<file path="src/rtl/rr_mux_arbiter.sv">
// rr_mux_arbiter: round-robin owner arbitration for one shared 4:1 datapath mux.
//
// Four requesters (CPU, GPIO, FACT, spare) compete for the mux. The winner
// owns the mux until it drops its request, or until it has held the mux for
// MAX_HOLD cycles while someone else is waiting. Between any two owners there
// is exactly one turnaround cycle with no grant, so the mux select never moves
// under an active owner.
//
// Ports
//   clk      in   system clock, rising edge
//   rst_n    in   asynchronous active-low reset
//   req      in   [3:0] per-requester request, held for the whole transaction
//   gnt      out  [3:0] registered one-hot grant, zero when no owner
//   sel      out  [1:0] registered mux select, changes only when a new owner starts
//   busy     out  high while any grant bit is set
//   timeout  out  one-cycle pulse when the owner is cut off by the hold limit

// Per-requester priority lane: this requester wins if it is requesting and
// no requester closer to the rotating pointer is requesting.
module rr_mux_arbiter_lane #(
  parameter int NUM_LANES = 4,
  parameter int PTR_W     = 2,
  parameter int IDX       = 0
) (
  input  logic [NUM_LANES-1:0] req,
  input  logic [PTR_W-1:0]     ptr,
  output logic                 win
);
  logic [PTR_W-1:0] dist_self;

  // Distance from the pointer, wrapping naturally in PTR_W bits.
  assign dist_self = PTR_W'(IDX) - ptr;

  always_comb begin
    logic [PTR_W-1:0] dist_other;
    win = req[IDX];
    for (int j = 0; j < NUM_LANES; j++) begin
      dist_other = PTR_W'(j) - ptr;
      if (req[j] && (dist_other < dist_self)) win = 1'b0;
    end
  end
endmodule

module rr_mux_arbiter #(
  parameter int MAX_HOLD = 16,
  parameter int CNT_W    = 8
) (
  input  logic       clk,
  input  logic       rst_n,
  input  logic [3:0] req,
  output logic [3:0] gnt,
  output logic [1:0] sel,
  output logic       busy,
  output logic       timeout
);
  localparam int NUM_LANES = 4;
  localparam int PTR_W     = 2;

  localparam bit               LIMIT_EN = (MAX_HOLD != 0);
  localparam logic [CNT_W-1:0] HOLD_LIM = CNT_W'(MAX_HOLD);
  // With the limit disabled the counter just parks at all-ones.
  localparam logic [CNT_W-1:0] CNT_SAT  = LIMIT_EN ? HOLD_LIM : {CNT_W{1'b1}};

  typedef enum logic [1:0] {
    S_IDLE = 2'd0,
    S_OWN  = 2'd1,
    S_GAP  = 2'd2
  } state_e;

  state_e                 state_q, state_d;
  logic [NUM_LANES-1:0]   gnt_q,   gnt_d;
  logic [PTR_W-1:0]       sel_q,   sel_d;
  logic [PTR_W-1:0]       ptr_q,   ptr_d;
  logic [CNT_W-1:0]       cnt_q,   cnt_d;
  logic                   timeout_q, timeout_d;

  logic [NUM_LANES-1:0]   win;
  logic [PTR_W-1:0]       win_idx;

  // Rotating-priority scan, one lane per requester.
  for (genvar i = 0; i < NUM_LANES; i++) begin : g_lane
    rr_mux_arbiter_lane #(
      .NUM_LANES (NUM_LANES),
      .PTR_W     (PTR_W),
      .IDX       (i)
    ) u_lane (
      .req (req),
      .ptr (ptr_q),
      .win (win[i])
    );
  end

  // win is one-hot or zero, so a simple priority encode is exact.
  always_comb begin
    win_idx = '0;
    for (int i = 0; i < NUM_LANES; i++) begin
      if (win[i]) win_idx = PTR_W'(i);
    end
  end

  always_comb begin
    state_d   = state_q;
    gnt_d     = gnt_q;
    sel_d     = sel_q;
    ptr_d     = ptr_q;
    cnt_d     = cnt_q;
    timeout_d = 1'b0;
    case (state_q)
      S_IDLE, S_GAP: begin
        gnt_d   = '0;
        state_d = S_IDLE;
        if (|req) begin
          state_d = S_OWN;
          gnt_d   = win;
          sel_d   = win_idx;
          cnt_d   = CNT_W'(1);
        end
      end
      S_OWN: begin
        if (!req[sel_q]) begin
          // Release wins over a coincident limit hit: no timeout pulse.
          state_d = S_GAP;
          gnt_d   = '0;
          ptr_d   = sel_q + PTR_W'(1);
          cnt_d   = '0;
        end else if (LIMIT_EN && (cnt_q == HOLD_LIM) && (|(req & ~gnt_q))) begin
          state_d   = S_GAP;
          gnt_d     = '0;
          ptr_d     = sel_q + PTR_W'(1);
          cnt_d     = '0;
          timeout_d = 1'b1;
        end else if (cnt_q != CNT_SAT) begin
          cnt_d = cnt_q + CNT_W'(1);
        end
      end
      default: begin
        state_d = S_IDLE;
        gnt_d   = '0;
      end
    endcase
  end

  always_ff @(posedge clk or negedge rst_n) begin
    if (!rst_n) begin
      state_q   <= S_IDLE;
      gnt_q     <= '0;
      sel_q     <= '0;
      ptr_q     <= '0;
      cnt_q     <= '0;
      timeout_q <= 1'b0;
    end else begin
      state_q   <= state_d;
      gnt_q     <= gnt_d;
      sel_q     <= sel_d;
      ptr_q     <= ptr_d;
      cnt_q     <= cnt_d;
      timeout_q <= timeout_d;
    end
  end

  assign gnt     = gnt_q;
  assign sel     = sel_q;
  assign busy    = |gnt_q;
  assign timeout = timeout_q;
endmodule

</file>
<file path="config.mk">
export PLATFORM = ihp-sg13g2
export DESIGN_NAME = rr_mux_arbiter
export DESIGN_NICKNAME = d
export VERILOG_FILES = /design/src/rtl/rr_mux_arbiter.sv
export SDC_FILE = /design/constraint.sdc
export NUM_CORES = 1
export LEC_CHECK = 0
export ABC_AREA = 1
export BUFFER_PORTS_ARGS = -buffer_cell sg13g2_buf_2
export CAP_MARGIN = 20
export CORE_AREA = 20 20 86 89
export CTS_CLUSTER_SIZE = 4
export DETAILED_ROUTE_END_ITERATION = 10
export DIE_AREA = 0 0 106 109
export PLACE_DENSITY = 0.76
export SLEW_MARGIN = 40
export SYNTH_ARGS = -nofsm -noshare
export SYNTH_HDL_FRONTEND = slang
export SYNTH_HIERARCHICAL = 1
export SYNTH_SLANG_ARGS = --single-unit
</file>
<file path="constraint.sdc">
create_clock -name clk -period 0.9 [get_ports clk]
set_input_delay 0.09 -clock clk [delete_from_list [all_inputs] [get_ports clk]]
set_output_delay 0.09 -clock clk [all_outputs]
set_load 0.02 [all_outputs]
</file>
======== Word-level counts from Yosys, hierarchy flattened ========
Cells that the tools add are included.
storage, ports and cells
  input port bits ......................... 6
  word-level logic and storage cells ...... 104
  output and inout bits ................... 8
  bits in registers ....................... 19
operators by class
  muxes and demuxes ....................... 39
  reductions and logical operators ........ 26
  eq/ne operators ......................... 8
  bitwise gates (word level) .............. 2
  add/subtract/negate cells ............... 6
  order comparisons ....................... 17
operators with widths
  operator                                                                       number
  2-bit less-than comparator                                                     16
  8-bit 2-to-1 mux                                                               4
  1-bit 2-to-1 mux                                                               22
  1-bit logical AND                                                              17
  8-bit one-hot mux with 2 select lines                                          1
  2-bit 2-to-1 mux                                                               6
  4-bit 2-to-1 mux                                                               3
  4-bit OR reduction                                                             3
  8-bit by 1-bit adder with 8-bit output (second input constant)                 1
  8-bit by 5-bit equality test with 1-bit output (second input constant)         1
  8-bit by 5-bit != test with 1-bit output (second input constant)               1
  4-bit one-hot mux with 2 select lines                                          1
  4-bit AND                                                                      1
  4-bit != test (second input constant)                                          1
  4-bit NOT                                                                      1
  2-bit one-hot mux with 2 select lines                                          1
  2-bit AND reduction                                                            2
  1-bit by 2-bit subtractor with 2-bit output (first input constant)             2
  2-bit subtractor (first input constant)                                        2
  2-bit by 3-bit less-than comparator with 1-bit output (second input constant)  1
  3-bit != test (second input constant)                                          1
  3-bit AND reduction                                                            1
  2-bit by 1-bit adder with 2-bit output (second input constant)                 1
  1-bit binary-select mux with 2-bit select                                      1
  7 further kinds                                                                7

======== Longest topological paths before layout ========
Gate-level depths: netlist (run 1).
  depth after elaboration ................. 10
  gate-level depth with buffers ........... 9
  gate-level depth less buffers ........... 9

======== Cells and area by module ========
Netlist (run 1), hierarchy kept.
modules (own cells, without submodules)
  module                                      instances  cells an instance  area each (um^2)  sequential area each (um^2)
  rr_mux_arbiter                              1          138                1885.2            930.8
  rr_mux_arbiter_lane (g_lane[1].u_lane ...)  2          8                  78.0              0.0
  rr_mux_arbiter_lane (g_lane[2].u_lane)      1          12                 110.7             0.0
  rr_mux_arbiter_lane (g_lane[0].u_lane)      1          11                 87.1              0.0

======== Worst setup path after synthesis (run 1) ========
No wires, ideal clock.
  path kind ............................... register to register
  start ................................... register sel_q[0] (netlist: sel[0])
  end ..................................... register cnt_q[4]
  required time ........................... 782 ps
  library setup time ...................... 118 ps
  data arrival time ....................... 801 ps
  clock period less this slack ............ 919 ps
  stages on the path, launching flop included .. 9
  path slack .............................. -19 ps
  buffers on the path ..................... 0
  cells stage by stage .................... dfrbpq_1 -> nor2_1 -> nor2b_1 -> nand2_1 -> nand2_1 -> nand4_1 -> nand2_2 -> nand2_1 -> nand2_1
on the way
  cells in the longest elaborated chain, start to end .. 4
  elaborated cells on any way between the ends .. 6
  classes of those cells .................. eq/ne (1); mux (4); reduce/logical (1)
ends and longest elaborated chain
  item                                                                                    line  text
  start, declared                                                                         72    logic [PTR_W-1:0] sel_q, sel_d;
  start signal, assigned                                                                  154   sel_q <= sel_d;
  1-bit binary-select mux with 2-bit select (*)                                           120   if (!req[sel_q]) begin
  1-bit 2-to-1 mux (not written as such) (*)                                              120
  4-bit != test (no line) or 8-bit 2-to-1 mux (tied branches)                             --
  3-bit AND reduction (no line) or 8-bit one-hot mux with 2 select lines (tied branches)  --
  end signal, assigned                                                                    156   cnt_q <= cnt_d;
  end, declared                                                                           74    logic [CNT_W-1:0] cnt_q, cnt_d;
Mark *: on every way between the ends. The rest lies on a longest branch, timed or not. The select of a mux whose other input is x is not followed.
A chain may end at the register's enable or synchronous reset.

======== Worst setup path after layout (run 1) ========
  start ................................... register cnt_q[2]
  end ..................................... register cnt_q[7]
on the way
  cells in the longest elaborated chain, start to end .. 5
  elaborated cells on any way between the ends .. 10
  classes of those cells .................. add/sub (1); eq/ne (3); mux (4); reduce/logical (2)
ends and longest elaborated chain
  item                                                                                                      line      text
  8-bit by 1-bit adder with 8-bit output or 8-bit by 5-bit equality test with 1-bit output (tied branches)  133, 126
  8-bit 2-to-1 mux or 1-bit logical AND (tied branches)                                                     132, 126
  8-bit 2-to-1 mux                                                                                          126       end else if (LIMIT_EN && (cnt_q == HOLD_LIM) && (|(req & ~gnt_q))) begin
  8-bit 2-to-1 mux                                                                                          120
  8-bit one-hot mux with 2 select lines                                                                     108       case (state_q)
Several ways; a longest one is shown, not always the timed one. The select of a mux whose other input is x is not followed.

==> results of run 1 <==
through the flow:
| stage | cell area, µm² | setup WS [ns] |
|---|---|---|
| after floorplan | 2240 | 0.00652 |
| after global placement | 2640 | -0.00957 |
| after detailed placement | 2640 | -0.0618 |
| after CTS | 2810 | -0.0531 |
| after global routing | 2950 | -0.145 |
| final | 2950 | -0.0783 |
cells in the final DEF (no fill, tap or decap), types with 4 or more instances in the layout:
| cell | instances |
|---|---|
| dfrbpq_1 | 10 |
| inv_4 | 6 |
| inv_2 | 10 |
| inv_1 | 15 |
| buf_2 | 22 |
| nor2_1 | 8 |
| nand4_1 | 4 |
| nor2_2 | 17 |
| nand2_1 | 36 |
| o21ai_1 | 10 |
| nand2_2 | 28 |
| nand3_1 | 6 |
| xnor2_1 | 4 |
| buf_1 | 44 |
| nor2b_1 | 4 |
| dfrbpq_2 | 9 |
final timing paths:
| kind | from | endpoint | slack [ns] |
|---|---|---|---|
| min in group clk | req[0] | gnt[0] | 0.22 |
| min | rst_n | cnt_q[5] | 0.12 |
| max | cnt_q[2] | cnt_q[7] | -0.08 |
| max in group asynchronous | rst_n | ptr_q[1] | 0.53 |
| min reg2reg | ptr_q[1] | ptr_q[1] | 0.37 |
| max reg2reg | cnt_q[2] | cnt_q[7] | -0.08 |
final cells by class:
type | count | area (µm²) | area share
multi-input cells | 128 | 1220 | 0.413
flip-flops and latches | 19 | 947 | 0.321
repair buffers | 61 | 506 | 0.171
inverters | 30 | 214 | 0.0725
clock buffers | 7 | 59.9 | 0.0203
clock inverters | 1 | 5.44 | 0.00184
worst max-delay path, stage by stage, from the launching register on:
cell and delay, ns:
dfrbpq_2 0.21, nand3_1 0.17, nor3_2 0.15, nand3_1 0.13
nand2_1 0.07, nand2_1 0.06, nand2_1 0.04, nand2_1 0.04
timing repair:
item / in CTS / in global routing
pin swaps: 14 / 14
gates resized for setup: 24 / 27
setup endpoints to repair: 16 / 19
setup buffers: 5 / 7
metal layers:
| metal | vias to the layer above | share of wire | track usage |
|---|---|---|---|
| Metal5 | - | 0.0011 | 0 |
| Metal4 | 2 | 0.044 | 0 |
| Metal3 | 57 | 0.39 | 0.0841 |
| Metal2 | 596 | 0.56 | 0.142 |
| Metal1 | 688 | - | - |
state kept, by name (all words and copies together), names as in the netlist:
signal / count
timeout: 1
state_q: 2
cnt_q: 8
sel: 2
gnt: 4
ptr_q: 2
kinds of logic after synthesis:
family	Yosys count	synth area share
buf+inv	30	0.0891
simple gates	110	0.410
compound gates	14	0.0592
xor+xnor	4	0.0259
flops	19	0.416
power breakdown:
group	internal, W	total [W]	switching [W]
clock	0.000139	0.000327	0.000189
combinational	0.000657	0.00158	0.000927
sequential	0.00149	0.00161	0.000120
==> results.toml, run 1 <==
[status]
status = "complete, but fails checks"
violations = "setup timing"

[worst_setup_path]
path_max_fanout = 4
worstSetupPathType = "register to register"
crit_arrival_ns = 1.07
crit_path_end_kind = "register"
rr_worst_depth = 7
worstPathRequired_ns = 0.99
startpoint_type = "register"

[finish]
n_antenna_cell = 0
nFillCells = 207
final_cells = 246
layout-drive-gt1-share = 0.398
fin_util = 0.699
fin_nets = 251
area_growth_pct = 31.8

[clocking]
clkSinkCount = 19
ctsHtreeMaxLevel = 2
tritoncts = "built"
postCtsHoldBufs = 0
clock_latency_ns = 0.20
ctsLongestPathBuffers = 2
clk_pin_slew_ns = 0.07
cts_made_buffers = 5
clockRootBuffer = "buf_2"

[placed_design]
hpwlAfterDp_mm = 3.43
port_buffers = 13
dp.cells = 226
gp_congestion = 0.483

[sta]
setup_viol = 12
hold_slack_ns = 0.124
relSlewSlack = 0.932
worst_slack_ns = -0.0783
timing.final.hold_violations = 0
worstMarginPinSlew_ns = 0.169
finalSetupTns_ns = -0.448
max_freq_mhz = 1020
rsz0062_at_grt = "true"
drv_fanout = 0
finClkSkew_ns = 0.0148
drv_slew = 0
min_period_ns = 0.978
post-route-period-util = 1.09

[flow_run]
cap_violations = 0

[route]
drtPass1Iterations = 4
vias = 1343
ant_nets = 0
dr_wl_metal4_um = 208
drtIter0Drc = 104
metal2_length_mm = 2.64
routedWlPerCell_um = 19.0
drc = 0
wl_mm = 4.69
wl_metal3_mm = 1.84
viasPerCell = 5.46

[synth]
yosys-top-cells-count = "52 x nand2_1, 22 x inv_1, 21 x nor2_1"
synth_top_area_frac = 0.416
synth_area_leaders = "dfrbpq_1 42%, nand2_1 17%, nor2_1 6.8%"
yosysTopAreaCell = "dfrbpq_1"
yosysMostFrequentCell = "nand2_1"
ys_ff_latch = 19
synthCells = 177
yosysWarnings = 7
netlist_area_mm2 = 0.00224
ys_types = 20
ys_seq_area_frac = 0.416
synth_ff_type = "dfrbpq_1"
syn_area_per_cell_um2 = 12.6
syn_nets = 183

[floorplanning]
die_h_um = 109
tapCellCount = 0
dieArea_mm2 = 0.0116
core_mm2 = 0.00423
io_pins = 14
die_x_um = 106
start_util = 0.530
rows = 17

[global_route]
groute.usage.overall = 0.0550
grt_pass1_wl_mm = 7.19
grt_max_degree = 9
grt_pass1_vias = 1294
antenna_found_initial = 0
grt-ovfl-total = 0

[power_and_ir_drop]
powerDensity_mw_per_mm2 = 1190
leakagePower_nw = 99.0
fin_total_pwr_w = 0.00352
vdd_drop_max_mv = 18.3

[worst_hold_path]
hold_class = "input pin to async pin"
(Power assumes the default switching activity.)
==> run 2, diff against run 1 <==
--- a/config.mk
+++ b/config.mk
@@ -5,14 +5,13 @@
 export SDC_FILE = /design/constraint.sdc
 export NUM_CORES = 1
 export LEC_CHECK = 0
-export ABC_AREA = 1
 export BUFFER_PORTS_ARGS = -buffer_cell sg13g2_buf_2
 export CAP_MARGIN = 20
-export CORE_AREA = 20 20 86 89
+export CORE_AREA = 20 20 84 87
 export CTS_CLUSTER_SIZE = 4
 export DETAILED_ROUTE_END_ITERATION = 10
-export DIE_AREA = 0 0 106 109
-export PLACE_DENSITY = 0.76
+export DIE_AREA = 0 0 104 107
+export PLACE_DENSITY = 0.74
 export SLEW_MARGIN = 40
 export SYNTH_ARGS = -nofsm -noshare
 export SYNTH_HDL_FRONTEND = slang
==> run 2 against run 1 <==
The run still ends with setup timing unresolved. Largest power group unchanged. Critical path depth fell by 1. Combinational power fell by 9%. Highest routed layer is now Metal4. Register-to-register slack got worse by 0.07 ns. Setup slack got worse by 0.073 ns. Clock-buffer cell count fell by 1. Die area fell by 3.7%. Power fell by 5.0%. Flip-flop and latch count did not move. Core utilization fell by 5.2 points. Sequential share of layout area rose by 3.4 points. Synthesized cell count fell by 25%.
==> results.toml, run 2 <==
[route]
drtIter0Drc = 60
wl_metal3_mm = 1.74
ant_nets = 0
drc = 0
routedWlPerCell_um = 20.6
viasPerCell = 5.60
metal2_length_mm = 2.33
drtPass1Iterations = 4
wl_mm = 4.18
vias = 1136
dr_wl_metal4_um = 117

[status]
violations = "setup timing"
status = "complete, but fails checks"

[synth]
yosysWarnings = 7
yosys-top-cells-count = "19 x dfrbpq_1, 19 x inv_1, 17 x o21ai_1"
netlist_area_mm2 = 0.00202
ys_types = 29
synthCells = 133
synth_area_leaders = "dfrbpq_1 46%, o21ai_1 7.6%, mux2_1 5.4%"
synth_top_area_frac = 0.460
ys_ff_latch = 19
synth_ff_type = "dfrbpq_1"
syn_nets = 139
syn_area_per_cell_um2 = 15.2
ys_seq_area_frac = 0.460
yosysTopAreaCell = "dfrbpq_1"

[floorplanning]
core_mm2 = 0.00410
dieArea_mm2 = 0.0111
io_pins = 14
tapCellCount = 0
die_h_um = 107
die_x_um = 104
start_util = 0.494
rows = 17

[sta]
min_period_ns = 1.05
post-route-period-util = 1.17
drv_fanout = 0
relSlewSlack = 0.911
rsz0062_at_grt = "true"
worstMarginPinSlew_ns = 0.224
worst_slack_ns = -0.151
finalSetupTns_ns = -1.53
drv_slew = 0
setup_viol = 17
max_freq_mhz = 952
finClkSkew_ns = 0.0112
hold_slack_ns = 0.109
timing.final.hold_violations = 0

[global_route]
grt_max_degree = 9
antenna_found_initial = 0
groute.usage.overall = 0.0563
grt-ovfl-total = 0
grt_pass1_wl_mm = 6.83
grt_pass1_vias = 1138

[worst_setup_path]
rr_worst_depth = 6
crit_path_end_kind = "register"
path_max_fanout = 8
worstSetupPathType = "register to register"
path_cells = "mux2_1, nand3_1, nand2_2, buf_2, nand4_1, o21ai_1"
cpMaxStageDelayCell = "dfrbpq_2"
startpoint_type = "register"
crit_arrival_ns = 1.12
r2r_slack_ns = -0.15
slowest_delay_ns = 0.21
worstPathRequired_ns = 0.97

[finish]
fin_nets = 209
regMostFlops = "cnt_q"
fin_util = 0.647
largest_register_ffs = 8
stdcell_area_mm2 = 0.00265
layout-drive-gt1-share = 0.251
layout_commonest_cell = "buf_1"
area_growth_pct = 31.1
n_antenna_cell = 0
layout_common_cells = "43 x buf_1, 26 x buf_2, 20 x inv_1"

[clocking]
tritoncts = "built"
cts_made_buffers = 5
clk_pin_slew_ns = 0.06
ctsHtreeMaxLevel = 2
clockRootBuffer = "buf_2"
ctsLongestPathBuffers = 2
clkSinkCount = 19
postCtsHoldBufs = 0
clock_latency_ns = 0.20

[worst_hold_path]
hold_class = "input pin to async pin"

[flow_run]
cap_violations = 0

[placed_design]
gp_congestion = 0.499
place_area_mm2 = 0.00246
port_buffers = 13
hpwlAfterDp_mm = 3.16

[power_and_ir_drop]
vdd_drop_max_mv = 30.5
powerDensity_mw_per_mm2 = 1260
leakagePower_nw = 105
-- run 2: logic make-up (layout without fill, tap and decap cells) --
family          count (synthesis)  after routing  synth area share
simple gates                   51             51             0.237
xor+xnor                        3              3            0.0215
compound gates                 33             33             0.161
buf+inv                        21             91            0.0672
flops                          19             19             0.460
mux                             6              6            0.0538
-- run 2: timing repair --
action	in CTS	in global routing
pin swaps	9	10
endpoints found under the setup margin	19	19
hold endpoints to repair	0	0
cloned	0	0
gates resized for setup	11	6
setup buffers	5	6
-- run 2: routing by layer --
metal / vias up / GRT usage / share of wire
Metal1: 613 / - / -
Metal2: 502 / 0.159 / 0.56
Metal3: 21 / 0.0790 / 0.42
Metal4: 0 / 0 / 0.028
Metal5: - / 0 / 0
-- run 2: final cells by class --
type,count,area [µm²]
fill,215,1450
multi-input combinational,93,1010
sequential,19,942
timing repair buffer,65,543
inverter,19,103
clock buffer,6,52.6
clock inverter,1,5.44
-- run 2: path summary, 6_finish.rpt --
check / start / endpoint
hold / removal: rst_n / sel[1]
min in group clk: req[0] / gnt[0]
max in group asynchronous: rst_n / cnt_q[5]
setup reg to reg: sel[1] / cnt_q[7]
hold reg to reg: ptr_q[1] / ptr_q[1]
setup / recovery: sel[1] / cnt_q[7]
-- run 2: power breakdown --
group | switching [W] | internal, W | total [W]
clock network | 0.000186 | 0.000126 | 0.000312
registers | 0.000120 | 0.00147 | 0.00159
logic | 0.000744 | 0.000698 | 0.00144
-- run 2: critical path: cells and delay by family, from the launching register on --
kind,cells,cell delay (ns)
buffers and inverters,1,0.12
flip-flops,1,0.21
AND/OR/NAND/NOR,3,0.38
multiplexers,1,0.15
AO/OA/AOI/OAI,1,0.06
-- run 2: through the flow --
| step | power, W | std cells | setup slack, ns |
|---|---|---|---|
| floorplan | 0.00244 | 133 | -0.0950 |
| global placement | 0.00283 | 189 | -0.0897 |
| detailed placement | 0.00289 | 189 | -0.118 |
| CTS | 0.00328 | 199 | -0.113 |
| global route | 0.00355 | 203 | -0.220 |
| finish | 0.00334 | 203 | -0.151 |
==> run 3, diff against run 2 <==
--- a/config.mk
+++ b/config.mk
@@ -7,11 +7,10 @@
 export LEC_CHECK = 0
 export BUFFER_PORTS_ARGS = -buffer_cell sg13g2_buf_2
 export CAP_MARGIN = 20
-export CORE_AREA = 20 20 84 87
+export CORE_AREA = 20 20 111 114
 export CTS_CLUSTER_SIZE = 4
 export DETAILED_ROUTE_END_ITERATION = 10
-export DIE_AREA = 0 0 104 107
-export PLACE_DENSITY = 0.74
+export DIE_AREA = 0 0 131 134
 export SLEW_MARGIN = 40
 export SYNTH_ARGS = -nofsm -noshare
 export SYNTH_HDL_FRONTEND = slang
==> run 3 against run 2 <==
The run still ends with setup timing unresolved. Power rose by 3.3%. First-iteration DRC count rose by 3.3%. Sequential power barely moved. Cell count rose by 2.5%. Via count rose by 2.3%. Clock power rose by 30%. Critical path type unchanged.
==> results.toml, run 3 (synthesis results as in run 2) <==
[worst_setup_path]
slowest_delay_ns = 0.20
startpoint_type = "register"
worstSetupPathType = "register to register"
worstPathRequired_ns = 0.97
path_max_fanout = 4
cpMaxStageDelayCell = "dfrbpq_2"
crit_path_end_kind = "register"
crit_arrival_ns = 1.10
path_cells = "buf_2, nand4_1, buf_2, nor2_2, buf_1, nand2_2, a21oi_2, a21oi_2"

[global_route]
grt-ovfl-total = 0
grt_max_degree = 9
antenna_found_initial = 0
groute.usage.overall = 0.0335
grt_pass1_vias = 1138
grt_pass1_wl_mm = 6.58

[sta]
setup_viol = 18
finClkSkew_ns = 0.00681
hold_slack_ns = 0.118
timing.final.hold_violations = 0
min_period_ns = 1.02
drv_slew = 0
post-route-period-util = 1.14
rsz0062_at_grt = "true"
drv_fanout = 0
max_freq_mhz = 978
worst_slack_ns = -0.122
finalSetupTns_ns = -1.27
worstMarginPinSlew_ns = 0.237
relSlewSlack = 0.906

[route]
ant_nets = 0
drtIter0Drc = 62
metal2_length_mm = 2.37
routedWlPerCell_um = 20.0
top_layer = "Metal4"
wl_metal3_mm = 1.66
dr_wl_metal4_um = 128
wl_mm = 4.16
drc = 0
viasPerCell = 5.59
vias = 1162
drtPass1Iterations = 4

[finish]
layout_commonest_cell = "buf_1"
largest_register_ffs = 8
layout_common_cells = "47 x buf_1, 22 x buf_2, 20 x inv_1"
area_growth_pct = 34.9
regMostFlops = "cnt_q"
final_cells = 208
fin_nets = 214
n_antenna_cell = 0
layout-drive-gt1-share = 0.269

[placed_design]
pre_cts_ws_ns = -0.108
hpwlAfterDp_mm = 3.05
port_buffers = 13
dp.cells = 189
gp_congestion = 0.483

[floorplanning]
die_h_um = 134
start_util = 0.246
die_x_um = 131
io_pins = 14
core_mm2 = 0.00823
tapCellCount = 0
dieArea_mm2 = 0.0176
rows = 24

[clocking]
ctsHtreeMaxLevel = 2
tritoncts = "built"
clk_pin_slew_ns = 0.04
clkSinkCount = 19
postCtsHoldBufs = 0
clockRootBuffer = "buf_4"
clock_latency_ns = 0.19
cts_made_buffers = 5
ctsLongestPathBuffers = 2

[status]
violations = "setup timing"
status = "complete, but fails checks"

[flow_run]
cap_violations = 0

[power_and_ir_drop]
fin_total_pwr_w = 0.00345
vdd_drop_max_mv = 13.0
leakagePower_nw = 354
powerDensity_mw_per_mm2 = 1260

[worst_hold_path]
hold_class = "input pin to async pin"
==> run 3: path summary, 6_finish.rpt <==
| kind | startpoint | to | slack (ns) | cells past startpoint |
|---|---|---|---|---|
| worst max-delay path | cnt_q[1] | cnt_q[6] | -0.12 | 8 |
| worst min-delay path | rst_n | cnt_q[1] | 0.12 | 1 |
| worst max register to register | cnt_q[1] | cnt_q[6] | -0.12 | 8 |
| worst min register to register | ptr_q[1] | ptr_q[1] | 0.36 | 1 |
| max in group asynchronous | rst_n | sel[0] | 0.53 | 2 |
| min in group clk | req[0] | gnt[0] | 0.24 | 6 |
==> run 3: layer usage <==
metal	global-route usage	vias up
Metal1	-	619
Metal5	0	-
Metal3	0.0475	34
Metal4	0	0
Metal2	0.0928	509
==> run 3: power by group <==
part           internal [W]  switching (W)  total [W]
combinational      0.000721       0.000724    0.00144
sequential          0.00148       0.000126    0.00160
clock              0.000220       0.000187   0.000407
==> run 3: worst max-delay path: cells and delay by family, from the launching register on <==
family,cells,cell delay [ns]
AND/OR/NAND/NOR,3,0.29
buffers and inverters,3,0.30
flip-flops,1,0.20
AO/OA/AOI/OAI,2,0.13
==> run 3: repair_timing <==
item                                    CTS  global route
gates resized for setup                  12            11
endpoints found under the setup margin   18            20
setup buffers                             7             5
pin swaps                                13            14
==> run 3: layout make-up <==
class	instances	area (µm²)
fillers	560	5500
inverters	19	103
repair buffers	70	581
clock buffers	6	79.8
clock inverters	1	5.44
multi-input cells	93	1020
flip-flops and latches	19	943
==> run 3: through the flow <==
stage,utilization,cell area (µm²)
after CTS,0.323,2660
after floorplan,-,2050
after detailed placement,0.300,2470
after global placement,0.300,2470
after global routing,0.332,2730
final,0.332,2730
